<file path="src/rtl/memory_access_pipeline_unit.sv">
// memory_access_pipeline_unit
// Memory-access stage register. Latches instruction, effective address and
// store data from execute, issues LDR/STR/LDRB/STRB requests to data memory
// over a req/ready handshake, stalls execute and emits NOP bubbles while a
// request is outstanding, then forwards the instruction with formatted load
// data to the memory-wait stage.
//
// Ports:
//   clk, rst_n                  clock (rising edge), async active-low reset
//   instr_in/addr_in/str_data_in  operands from execute
//   cond_pass_in                condition passed; 0 turns ld/st into a no-op
//   mem_ready/mem_rdata         memory completion and read word
//   mem_req/mem_we/mem_addr/mem_wdata/mem_byte_en  memory request
//   stall_out                   hold the execute stage
//   instr_output                instruction to memory-wait stage (NOP bubble)
//   load_data_out/load_valid_out  formatted load result
//   stall_cycles                ACCESS-cycle counter
//
// Optional feature: define MEM_STALL_COUNT_EN to build the saturating
// ACCESS-cycle counter; otherwise stall_cycles is tied to zero.
module memory_access_pipeline_unit (
  input  logic        clk,
  input  logic        rst_n,
  input  logic [31:0] instr_in,
  input  logic [31:0] addr_in,
  input  logic [31:0] str_data_in,
  input  logic        cond_pass_in,
  input  logic        mem_ready,
  input  logic [31:0] mem_rdata,
  output logic        mem_req,
  output logic        mem_we,
  output logic [31:0] mem_addr,
  output logic [31:0] mem_wdata,
  output logic [3:0]  mem_byte_en,
  output logic        stall_out,
  output logic [31:0] instr_output,
  output logic [31:0] load_data_out,
  output logic        load_valid_out,
  output logic [31:0] stall_cycles
);

  localparam logic [31:0] NOP = 32'hE320F000;

  typedef enum logic [1:0] {
    IDLE,
    ACCESS,
    DONE
  } state_e;

  state_e      state_q, state_d;
  logic [31:0] instr_q, instr_d;
  logic [31:0] addr_q, addr_d;
  logic [31:0] wdata_q, wdata_d;
  logic [31:0] load_data_q, load_data_d;
  logic [31:0] instr_out_q, instr_out_d;
  logic        mem_req_q, mem_req_d;
  logic        load_valid_q, load_valid_d;

  logic        in_is_mem;
  logic        is_load;
  logic        is_byte;
  logic [1:0]  lane;
  logic [31:0] rdata_fmt;

  assign in_is_mem = (instr_in[27:26] == 2'b01) && cond_pass_in;
  assign is_load   = instr_q[20];
  assign is_byte   = instr_q[22];
  assign lane      = addr_q[1:0];

  // Byte loads zero-extend the addressed lane; word loads rotate right by
  // the byte offset (ARM unaligned word load behaviour).
  always_comb begin
    rdata_fmt = '0;
    if (is_byte) begin
      unique case (lane)
        2'd0: rdata_fmt = {24'h0, mem_rdata[7:0]};
        2'd1: rdata_fmt = {24'h0, mem_rdata[15:8]};
        2'd2: rdata_fmt = {24'h0, mem_rdata[23:16]};
        2'd3: rdata_fmt = {24'h0, mem_rdata[31:24]};
        default: rdata_fmt = '0;
      endcase
    end else begin
      unique case (lane)
        2'd0: rdata_fmt = mem_rdata;
        2'd1: rdata_fmt = {mem_rdata[7:0],  mem_rdata[31:8]};
        2'd2: rdata_fmt = {mem_rdata[15:0], mem_rdata[31:16]};
        2'd3: rdata_fmt = {mem_rdata[23:0], mem_rdata[31:24]};
        default: rdata_fmt = mem_rdata;
      endcase
    end
  end

  // Moore outputs (mem_req, instr_output, load_valid) are computed one edge
  // early from the next state so they leave the flops already settled.
  always_comb begin
    state_d      = state_q;
    instr_d      = instr_q;
    addr_d       = addr_q;
    wdata_d      = wdata_q;
    load_data_d  = load_data_q;
    instr_out_d  = instr_out_q;
    mem_req_d    = mem_req_q;
    load_valid_d = load_valid_q;
    unique case (state_q)
      IDLE, DONE: begin
        instr_d      = instr_in;
        addr_d       = addr_in;
        wdata_d      = str_data_in;
        load_valid_d = 1'b0;
        if (in_is_mem) begin
          state_d     = ACCESS;
          mem_req_d   = 1'b1;
          instr_out_d = NOP;
        end else begin
          state_d     = IDLE;
          mem_req_d   = 1'b0;
          instr_out_d = instr_in;
        end
      end
      ACCESS: begin
        if (mem_ready) begin
          state_d      = DONE;
          mem_req_d    = 1'b0;
          instr_out_d  = instr_q;
          load_valid_d = is_load;
          if (is_load) begin
            load_data_d = rdata_fmt;
          end
        end
      end
      default: begin
        state_d      = IDLE;
        mem_req_d    = 1'b0;
        instr_out_d  = NOP;
        load_valid_d = 1'b0;
      end
    endcase
  end

  always_ff @(posedge clk or negedge rst_n) begin
    if (!rst_n) begin
      state_q      <= IDLE;
      instr_q      <= NOP;
      addr_q       <= '0;
      wdata_q      <= '0;
      load_data_q  <= '0;
      instr_out_q  <= NOP;
      mem_req_q    <= 1'b0;
      load_valid_q <= 1'b0;
    end else begin
      state_q      <= state_d;
      instr_q      <= instr_d;
      addr_q       <= addr_d;
      wdata_q      <= wdata_d;
      load_data_q  <= load_data_d;
      instr_out_q  <= instr_out_d;
      mem_req_q    <= mem_req_d;
      load_valid_q <= load_valid_d;
    end
  end

  assign mem_req        = mem_req_q;
  assign stall_out      = mem_req_q;
  assign instr_output   = instr_out_q;
  assign load_data_out  = load_data_q;
  assign load_valid_out = load_valid_q;
  assign mem_we         = ~instr_q[20];
  assign mem_addr       = {addr_q[31:2], 2'b00};
  assign mem_byte_en    = is_byte ? (4'b0001 << lane) : 4'b1111;
  assign mem_wdata      = is_byte ? {4{wdata_q[7:0]}} : wdata_q;

`ifdef MEM_STALL_COUNT_EN
  logic [31:0] stall_cnt_q, stall_cnt_d;

  always_comb begin
    stall_cnt_d = stall_cnt_q;
    if (state_q == ACCESS && stall_cnt_q != '1) begin
      stall_cnt_d = stall_cnt_q + 32'd1;
    end
  end

  always_ff @(posedge clk or negedge rst_n) begin
    if (!rst_n) begin
      stall_cnt_q <= '0;
    end else begin
      stall_cnt_q <= stall_cnt_d;
    end
  end

  assign stall_cycles = stall_cnt_q;
`else
  assign stall_cycles = '0;
`endif

endmodule

</file>
<file path="config.mk">
export PLATFORM = asap7
export DESIGN_NAME = memory_access_pipeline_unit
export DESIGN_NICKNAME = d
export VERILOG_FILES = /design/src/rtl/memory_access_pipeline_unit.sv
export SDC_FILE = /design/constraint.sdc
export NUM_CORES = 1
export LEC_CHECK = 0
export BUFFER_PORTS_ARGS = -buffer_cell BUFx4_ASAP7_75t_R
export CAP_MARGIN = 10
export CORE_ASPECT_RATIO = 1.5
export CORE_MARGIN = 1
export CORE_UTILIZATION = 38
export CORNER = TC
export DETAILED_ROUTE_END_ITERATION = 16
export PLACE_DENSITY_LB_ADDON = 0.15
export RECOVER_POWER = 50
export SLEW_MARGIN = 25
export SYNTH_ARGS = -nofsm -noshare
export SYNTH_HDL_FRONTEND = slang
export SYNTH_SLANG_ARGS = --single-unit
</file>
<file path="constraint.sdc">
# times in ps, capacitances in fF
create_clock -name clk -period 580 [get_ports clk]
set_clock_uncertainty 20 [all_clocks]
set_input_delay 116 -clock clk [delete_from_list [all_inputs] [get_ports clk]]
set_output_delay 116 -clock clk [all_outputs]
set_load 2 [all_outputs]
</file>
Yosys cells after proc, flatten, opt, wreduce, memory -nomap -nowiden
Cells that the tools add are included.

Output and inout bits: 168. Input port bits: 132. Register bits after elaboration: 164. Word-level logic and storage cells: 38.

Mux-type cells: 16. Shift-type cells: 1. Reduce and logical (&&, ||, !) cells: 5. Eq/ne operators: 7. Bitwise operators: 1.

Operators by type and width (number): one-hot mux 32 bit (4 select lines) (2); two-way mux 32 bit (4); one-hot mux 32 bit (2 select lines) (1); == test 2 x 1 -> 1 bit, second input constant (3); == test 2 bit, second input constant (3); two-way mux 1 bit (5); zero test 2 bit (2); two-way mux 4 bit (1); one-hot mux 2 bit (2 select lines) (1); left shift 1 x 2 -> 4 bit, first input constant (1); AND reduction 3 bit (1); two-way mux 2 bit (1); != test 2 bit, second input constant (1); one-hot mux 1 bit (2 select lines) (1); OR reduction 2 bit (1); logical AND 1 bit (1); NOT 1 bit (1).

Logic depth before layout (Yosys ltp)
Gate-level depths: netlist of run 1.

Word-level depth: 4. Mapped depth: 6. Gate-level depth less buffers: 4.

Worst setup path before layout of run 1
No wires, ideal clock.

Path type: register to output. Start: register, netlist name state_q[0]. End: output port stall_out. Buffers on the path: 3. Cell stages (with the launch flop): 5. Arrival time: 177.9 ps. Slack: 266.1 ps. Required time: 444.0 ps. Path through: DFFASRHQNx1 INVx2 BUFx2 BUFx2 BUFx2.

RTL lines: to (decl) (RTL line 35) `output logic stall_out,`.

==> results.yml, run 1 <==
power_and_ir_drop:
  seq_power_share_pct: 33.4
  powerDensity_mw_per_mm2: 6740
  switching_power_w: 0.000349
  switching_share_pct: 31.3
  p_leak_nw: 116
  p_comb_share_pct: 31.7
  clkPwrFrac_pct: 35.0
  ir_drop_v: 0.00235
  internal-power_w: 0.000766
cts:
  cts_tree: "built"
  ctsResizeCount: 0
  postCtsSetupBuffers: 0
  numCtsBuffers: 17
  htreeDepth: 4
  insertion_delay_ps: 81
  cts_root_buffer: "BUFx8"
  clock-sinks: 163
  hold_buffers: 0
  clock_path_buffers: 2
  cts.reportedPaths.clkPinSlew_ps: 13
final_layout:
  stdcell_count: 1469
  layout_common_cells: "BUFx4, DFFASRHQNx1, TIEHIx1"
  seq_area_sq_um: 61.8
  final_nets: 1424
  final_common_cell: "BUFx4"
  multi_input_area_sq_um: 47.2
  syn2layout_area_growth_pct: 31.1
  layout-drive-gt1-share_pct: 37.2
  n_antenna_cell: 0
  fill_cells: 1864
global_route:
  use_m2_pct: 19.4
  grtUsagem3_pct: 17.2
  grt_first_pass_wirelength_um: 4640
  grt_use_total_pct: 9.02
  first_global_vias: 8659
  grt_max_degree: 156
  busiest_layer: "M2"
  grt_overflow: 0
  use_m4_pct: 4.01
detailed_routing:
  vias: 9258
  routed_wl_um: 3060
  drt_iter0_drc: 216
  drt_first_pass_iters: 3
  drc: 0
  final_antenna_net_count: 0
  vias_per_cell: 6.30
  wl_per_cell_um: 2.08
worst_hold_path:
  min_path_type: "register to register"
  min_from: "instr_output[14]$_DFFE_PN1P_"
  holdPathStages: 1
  holdPathEnd: "instr_output[14]$_DFFE_PN1P_"
logic_synthesis:
  synth-main-ff-cell: "DFFASRHQNx1"
  synth-async-reset-ratio_pct: 100
  ys_ff_latch: 163
  syn-cell-area_sq_um: 126
  ys_seq_area_share_pct: 49.0
  synth.avg_cell_area_sq_um: 0.135
  ys_warn_count: 1
  yosysUniqueCellTypes: 28
  syn-instance-count: 934
die:
  row_count: 82
  dieArea_sq_um: 410
  coreArea_sq_um: 329
  die_w_um: 16.9
  start_util_pct: 38.4
  io_pins: 300
  die_h_um: 24.3
place:
  place_congestion: 0.541
  place_inst: 1432
  hpwl_um: 2170
  io_buffer_count: 265
critical_path:
  worst-path-max-fanout: 41
  arrival_ps: 327
  crit_type: "register to primary output"
  cp_slowest_cell: "INVx2"
  cp-end-kind: "primary output"
  worstPathCellList: "INVx2 > BUFx6f > BUFx4"
  rrSetupSlack_ps: 196
  critPathMaxStageDelay_ps: 74
  crit_required_ps: 444
  reg2reg_depth: 4
  r2r-start: "state_q[0]$_DFFE_PN0P_"
  critPathLaunchType: "register"
  regToRegEndpoint: "load_data_out[10]$_DFFE_PN0P_"
sta:
  period_needed_ps: 463
  finalCritPeriodShare_pct: 79.8
  fmax_mhz: 2160
  hold_viol_final: 0
  setup_viol: 0
  setup_tns_ps: 0
  slew_headroom_pct: 15.6
  slew_viol_final: 0
  tightest_slew_ps: 270
  rsz0062_at_grt: "no"
flow_run:
  drv_cap: 0
outcome:
  status: "completed"
## logic make-up (layout without fill, tap and decap cells)
family	Yosys count	after routing	share of synthesized area, %
AO/OA/AOI/OAI	307	307	25.2
buffers and inverters	286	462	13.6
AND/OR/NAND/NOR	176	176	12.2
flip-flops	163	163	49.0
other	2	197	0.0693
## worst max-delay path, delay by kind of cell, from the launching register on
family / cells / cell delay (ps)
buffers and inverters: 3 / 166
flip-flops: 1 / 63
## cell usage after synthesis, types with 2 or more instances
cell	number	area (sq um)
AND2x2	104	9.10
OA21x2	14	1.43
AO21x1	162	14.2
BUFx6f	6	0.875
NOR2x1	27	2.36
OR2x2	15	1.31
BUFx2	117	8.53
OAI22x1	6	0.875
OA211x2	28	3.27
OAI21x1	11	1.28
AO22x2	10	1.46
AOI21x1	31	3.62
NAND2x1	21	1.84
AO32x1	38	4.43
INVx1	149	6.52
AND3x1	4	0.350
OR3x1	3	0.262
DFFASRHQNx1	163	61.8
INVx2	2	0.117
AOI211x1	6	1.05
BUFx3	10	0.875
## state kept, by name, indices dropped and copies added (netlist names)
register,flops
addr_q,32
instr_output,32
instr_q,32
load_data_out,32
load_valid_out,1
state_q,2
wdata_q,32
## through the flow
stage	util [%]	setup slack (ps)	total power, W	hold slack (ps)	instance area [sq um]
global placement	47.8	167	0.000732	36.6	157
floorplan	-	266	0.000606	34.8	135
finish	50.3	117	0.00111	36.4	165
CTS	50.2	109	0.00112	29.2	165
global route	50.3	101	0.00115	37.1	165
detailed placement	47.8	167	0.000733	37.1	157
## power groups by stage
| stage | clock, W | sequential (W) | combinational (W) |
|---|---|---|---|
| final | 0.000390 | 0.000372 | 0.000353 |
| after CTS | 0.000395 | 0.000373 | 0.000356 |
| after global routing | 0.000406 | 0.000375 | 0.000371 |
| after detailed placement | 0 | 0.000378 | 0.000355 |
| after floorplan | 0 | 0.000374 | 0.000232 |
| after global placement | 0 | 0.000377 | 0.000354 |
## cell type report
cell class | count | area share (%)
Clock buffer | 22 | 3.75
Inverter | 152 | 4.06
Tie cell | 197 | 5.21
Timing Repair Buffer | 278 | 17.1
Tap cell | 164 | 2.89
Clock inverter | 10 | 1.11
Sequential cell | 163 | 37.4
Multi-Input combinational cell | 483 | 28.5
## worst max-delay path by stage
stage	to	start	cells after the start	slack (ps)
after global routing	mem_req	state_q[0]$_DFFE_PN0P_	3	101
after global placement	load_data_out[7]$_DFFE_PN0P_	mem_ready	5	167
after floorplan	stall_out	state_q[0]$_DFFE_PN0P_	4	266
after detailed placement	load_data_out[3]$_DFFE_PN0P_	mem_ready	5	167
final	mem_req	state_q[0]$_DFFE_PN0P_	3	117
after CTS	mem_req	state_q[0]$_DFFE_PN0P_	3	109
## per-layer routing
layer,vias up,routed length (um)
M1,3490,-
M2,5072,1100
M3,538,1440
M4,158,313
M5,0,197
M6,0,0
M7,-,0
Note: power is estimated with default switching activity, not from simulation.
==> run 2, diff against run 1 <==
- clock period: 580 -> 390 ps (I/O delays scaled with it)
==> results.yml, run 2 (same netlist as run 1, synthesis figures left out) <==
outcome:
  status: "finished, violations left"
  violations: "max-slew violations"
critical_path:
  cp-end-kind: "primary output"
  crit_type: "register to primary output"
  critPathLaunchType: "register"
  worst-path-max-fanout: 46
  crit_required_ps: 292
  arrival_ps: 274
  rrSetupSlack_ps: 35
cts:
  htreeDepth: 4
  numCtsBuffers: 17
  cts_root_buffer: "BUFx8"
  clock-sinks: 163
  cts.reportedPaths.clkPinSlew_ps: 13
  insertion_delay_ps: 79
  cts_tree: "built"
  clock_path_buffers: 2
sta:
  period_needed_ps: 372
  setup_tns_ps: 0
  whs_ps: 5.69
  tightest_slew_ps: 388
  finalCritPeriodShare_pct: 95.4
  fmax_mhz: 2690
  slew_viol_final: 80
  slew_headroom_pct: -21.3
  rsz0062_at_grt: "no"
  setup_viol: 0
  hold_viol_final: 0
detailed_routing:
  vias_per_cell: 6.30
  routed_wl_um: 3060
  drt_iter0_drc: 183
  wirelength_m2_um: 1080
  dr_wl_m4_um: 314
  drt_first_pass_iters: 4
  wl_m3_um: 1480
  vias: 9336
  drc: 0
  final_antenna_net_count: 0
  wl_per_cell_um: 2.06
power_and_ir_drop:
  ir_drop_v: 0.00366
  p_leak_nw: 118
  powerDensity_mw_per_mm2: 9980
die:
  dieArea_sq_um: 410
  die_w_um: 16.9
  die_h_um: 24.3
  io_pins: 300
  start_util_pct: 38.4
  row_count: 82
  coreArea_sq_um: 329
final_layout:
  fill_cells: 1840
  final_common_cell: "BUFx4"
  layout-drive-gt1-share_pct: 37.7
  syn2layout_area_growth_pct: 31.5
  multi_input_area_sq_um: 47.2
  n_antenna_cell: 0
  final_nets: 1437
  layout_common_cells: "BUFx4, DFFASRHQNx1, TIEHIx1"
  seq_area_sq_um: 61.8
global_route:
  first_global_vias: 8928
  grt_first_pass_wirelength_um: 4700
  grt_max_degree: 154
  grt_use_total_pct: 9.09
  grt_overflow: 0
place:
  hpwl_um: 2250
  place_congestion: 0.549
  io_buffer_count: 265
flow_run:
  drv_cap: 0
worst_hold_path:
  min_path_type: "input pin to register"
==> run 2: layout make-up <==
| type | instances | share of cell area (%) |
|---|---|---|
| multi-input combinational | 483 | 28.4 |
| inverter | 152 | 4.05 |
| sequential | 163 | 37.3 |
| clock buffer | 23 | 3.81 |
| tap | 164 | 2.88 |
| clock inverter | 9 | 0.501 |
| timing repair buffer | 291 | 17.9 |
| tie | 197 | 5.20 |
==> run 2: path summary, 6_finish.rpt <==
check	start	to	depth (start not counted)
min	str_data_in[14]	wdata_q[14]$_DFFE_PN0P_	2
max reg2reg	state_q[0]$_DFFE_PN0P_	instr_output[4]$_DFFE_PN0P_	4
min in group asynchronous	rst_n	wdata_q[17]$_DFFE_PN0P_	2
min reg2reg	instr_output[29]$_DFFE_PN1P_	instr_output[29]$_DFFE_PN1P_	1
max	instr_q[22]$_DFFE_PN0P_	mem_byte_en[1]	3
max in group asynchronous	rst_n	instr_q[26]$_DFFE_PN0P_	4
==> run 2: layer usage <==
metal | part of all wire, % | vias up | GRT usage (%)
M1 | - | 3516 | -
M2 | 35 | 5130 | 18.5
M3 | 48 | 526 | 18.1
M4 | 10 | 164 | 4.15
M5 | 6.1 | 0 | 4.02
M6 | 0 | 0 | 0
M7 | 0 | - | 0
==> run 2: report_power, final <==
group | total (W) | leakage, nW | internal, W | switching (W)
Clock | 0.000570 | 10.8 | 0.000350 | 0.000220
Sequential | 0.000554 | 28.5 | 0.000513 | 0.0000402
Combinational | 0.000532 | 79.0 | 0.000281 | 0.000251
==> run 2: worst max-delay path, cell delays in order, from the launching register on <==
cell	delay, ps
DFFASRHQNx1	64
BUFx6f	38
AO21x1	38
BUFx4	28
==> run 2: repair_timing <==
action / in CTS / in global routing
hold buffers: 1 / 0
gates cloned: 0 / 0
endpoints found under the setup margin: 4 / 2
endpoints found under the hold margin: 16 / 0
setup buffers: 1 / 0
gates resized for setup: 2 / 1
==> run 2: through the flow <==
step / total power (W) / area (sq um) / cells / utilization (%) / setup slack (ps)
2_1_floorplan: 0.000901 / 135 / 1129 / - / 114
3_3_place_gp: 0.00109 / 158 / 1445 / 48.2 / 72.1
3_5_place_dp: 0.00109 / 158 / 1445 / 48.2 / 71.0
4_1_cts: 0.00167 / 166 / 1479 / 50.4 / 1.62
5_1_grt: 0.00171 / 166 / 1482 / 50.4 / 5.96
6_report: 0.00166 / 166 / 1482 / 50.4 / 17.8
==> run 3, diff against run 2 <==
- clock period: 390 -> 480 ps (I/O delays scaled with it)
==> results.yml, run 3 (same netlist as run 1, synthesis figures left out) <==
critical_path:
  cp-startpoint: "instr_q[22]$_DFFE_PN0P_"
  rrSetupSlack_ps: 104
  critical_path.top_delay_family: "buffers and inverters"
  worst-path-max-fanout: 46
  regToRegEndpoint: "addr_q[14]$_DFFE_PN0P_"
  r2r-start: "state_q[0]$_DFFE_PN0P_"
  worst-path-buf-inv: 2
  cp_slowest_cell: "BUFx3"
  endpoint: "mem_wdata[28]"
  arrival_ps: 301
  reg2reg_depth: 5
  crit_type: "register to primary output"
  crit_required_ps: 364
  cp-end-kind: "primary output"
  critPathMaxStageDelay_ps: 72
  worstPathCellList: "BUFx3 > AOI21x1 > BUFx4"
  path_depth: 3
  critPathLaunchType: "register"
final_layout:
  fill_cells: 1817
  final_nets: 1427
  syn2layout_area_growth_pct: 31.0
  fin_area_sq_um: 165
  multi_input_area_sq_um: 47.2
  seq_area_sq_um: 61.8
  n_antenna_cell: 0
  final_common_cell: "BUFx4"
  layout_common_cells: "BUFx4, DFFASRHQNx1, TIEHIx1"
  layout-drive-gt1-share_pct: 37.2
global_route:
  grt_overflow: 0
  grt_use_total_pct: 9.17
  first_global_vias: 8897
  grt_first_pass_wirelength_um: 4710
  grt_max_degree: 155
place:
  place_congestion: 0.535
  postPlaceCellArea_sq_um: 157
  hpwl_um: 2180
  io_buffer_count: 265
detailed_routing:
  vias_per_cell: 6.43
  vias: 9457
  routed_wl_um: 3080
  drt_first_pass_iters: 4
  wl_per_cell_um: 2.09
  final_antenna_net_count: 0
  drc: 0
  drt_iter0_drc: 218
sta:
  slew_viol_final: 0
  fmax_mhz: 2400
  tightest_slew_ps: 221
  period_needed_ps: 417
  rsz0062_at_grt: "no"
  slew_headroom_pct: 31.0
  finalCritPeriodShare_pct: 87.0
  setup_tns_ps: 0
  setup_viol: 0
  hold_viol_final: 0
cts:
  hold_buffers: 0
  clock-sinks: 163
  clock_path_buffers: 2
  cts_root_buffer: "BUFx8"
  postCtsSetupBuffers: 0
  cts_tree: "built"
  ctsResizeCount: 0
  cts.reportedPaths.clkPinSlew_ps: 14
  numCtsBuffers: 17
  htreeDepth: 4
  insertion_delay_ps: 80
worst_hold_path:
  min_path_type: "input pin to register"
  holdPathStages: 2
die:
  io_pins: 300
  start_util_pct: 38.4
  row_count: 82
  coreArea_sq_um: 329
  die_w_um: 16.9
  die_h_um: 24.3
  dieArea_sq_um: 410
power_and_ir_drop:
  ir_drop_v: 0.00353
  powerDensity_mw_per_mm2: 8130
  p_leak_nw: 118
outcome:
  status: "completed"
flow_run:
  drv_cap: 0
## run 3: cell count changes in the layout (fill, tap and decap cells not counted), sizes merged
cell,change
BUF,-8
INV,-4
## run 3: how the worst min path moves through the flow
stage | start | endpoint | slack [ps]
detailed placement | instr_output[25]$_DFFE_PN1P_ | instr_output[25]$_DFFE_PN1P_ | 37
global route | str_data_in[8] | wdata_q[8]$_DFFE_PN0P_ | 18
global placement | instr_output[24]$_DFFE_PN1P_ | instr_output[24]$_DFFE_PN1P_ | 36
CTS | rst_n | load_data_out[27]$_DFFE_PN0P_ | 11
finish | str_data_in[8] | wdata_q[8]$_DFFE_PN0P_ | 23
floorplan | load_data_out[7]$_DFFE_PN0P_ | load_data_out[7]$_DFFE_PN0P_ | 35
## run 3: stage by stage
step           std cells  util, %  hold slack (ps)  total power, W  setup slack [ps]
5_1_grt             1470     50.2             17.9         0.00139              48.6
3_5_place_dp        1436     47.9             36.8        0.000886               104
6_report            1470     50.2             22.7         0.00134              62.6
2_1_floorplan       1129        -             34.8        0.000732               186
4_1_cts             1466     50.0             11.2         0.00135              66.5
3_3_place_gp        1436     47.9             36.4        0.000885               105
## run 3: layout make-up
class / instances / area share [%]
clock inverter: 5 / 0.282
clock buffer: 25 / 4.01
multi-input combinational: 483 / 28.5
sequential: 163 / 37.4
inverter: 152 / 4.06
tie: 197 / 5.22
tap: 164 / 2.89
timing repair buffer: 281 / 17.6
## run 3: worst register-to-register path: stages, from the launching register on
cell and delay (ps):
DFFASRHQNx1 67, BUFx2 68, BUFx24 59, BUFx24 53, AND2x2 77, AO21x1 22
## run 3: power by group
part / total [W] / switching (W) / internal, W
combinational: 0.000430 / 0.000203 / 0.000227
clock: 0.000464 / 0.000171 / 0.000293
sequential: 0.000449 / 0.0000318 / 0.000417
total: 0.00134 / 0.000406 / 0.000937
## run 3: routing by layer
metal / part of all wire [%] / wire (um) / vias up / track usage (%)
M7: 0 / 0 / - / 0
M6: 0 / 0 / 0 / 0
M5: 6.4 / 197 / 0 / 4.15
M4: 12 / 355 / 174 / 4.26
M3: 47 / 1450 / 636 / 17.6
M2: 35 / 1080 / 5153 / 19.3
M1: - / - / 3494 / -
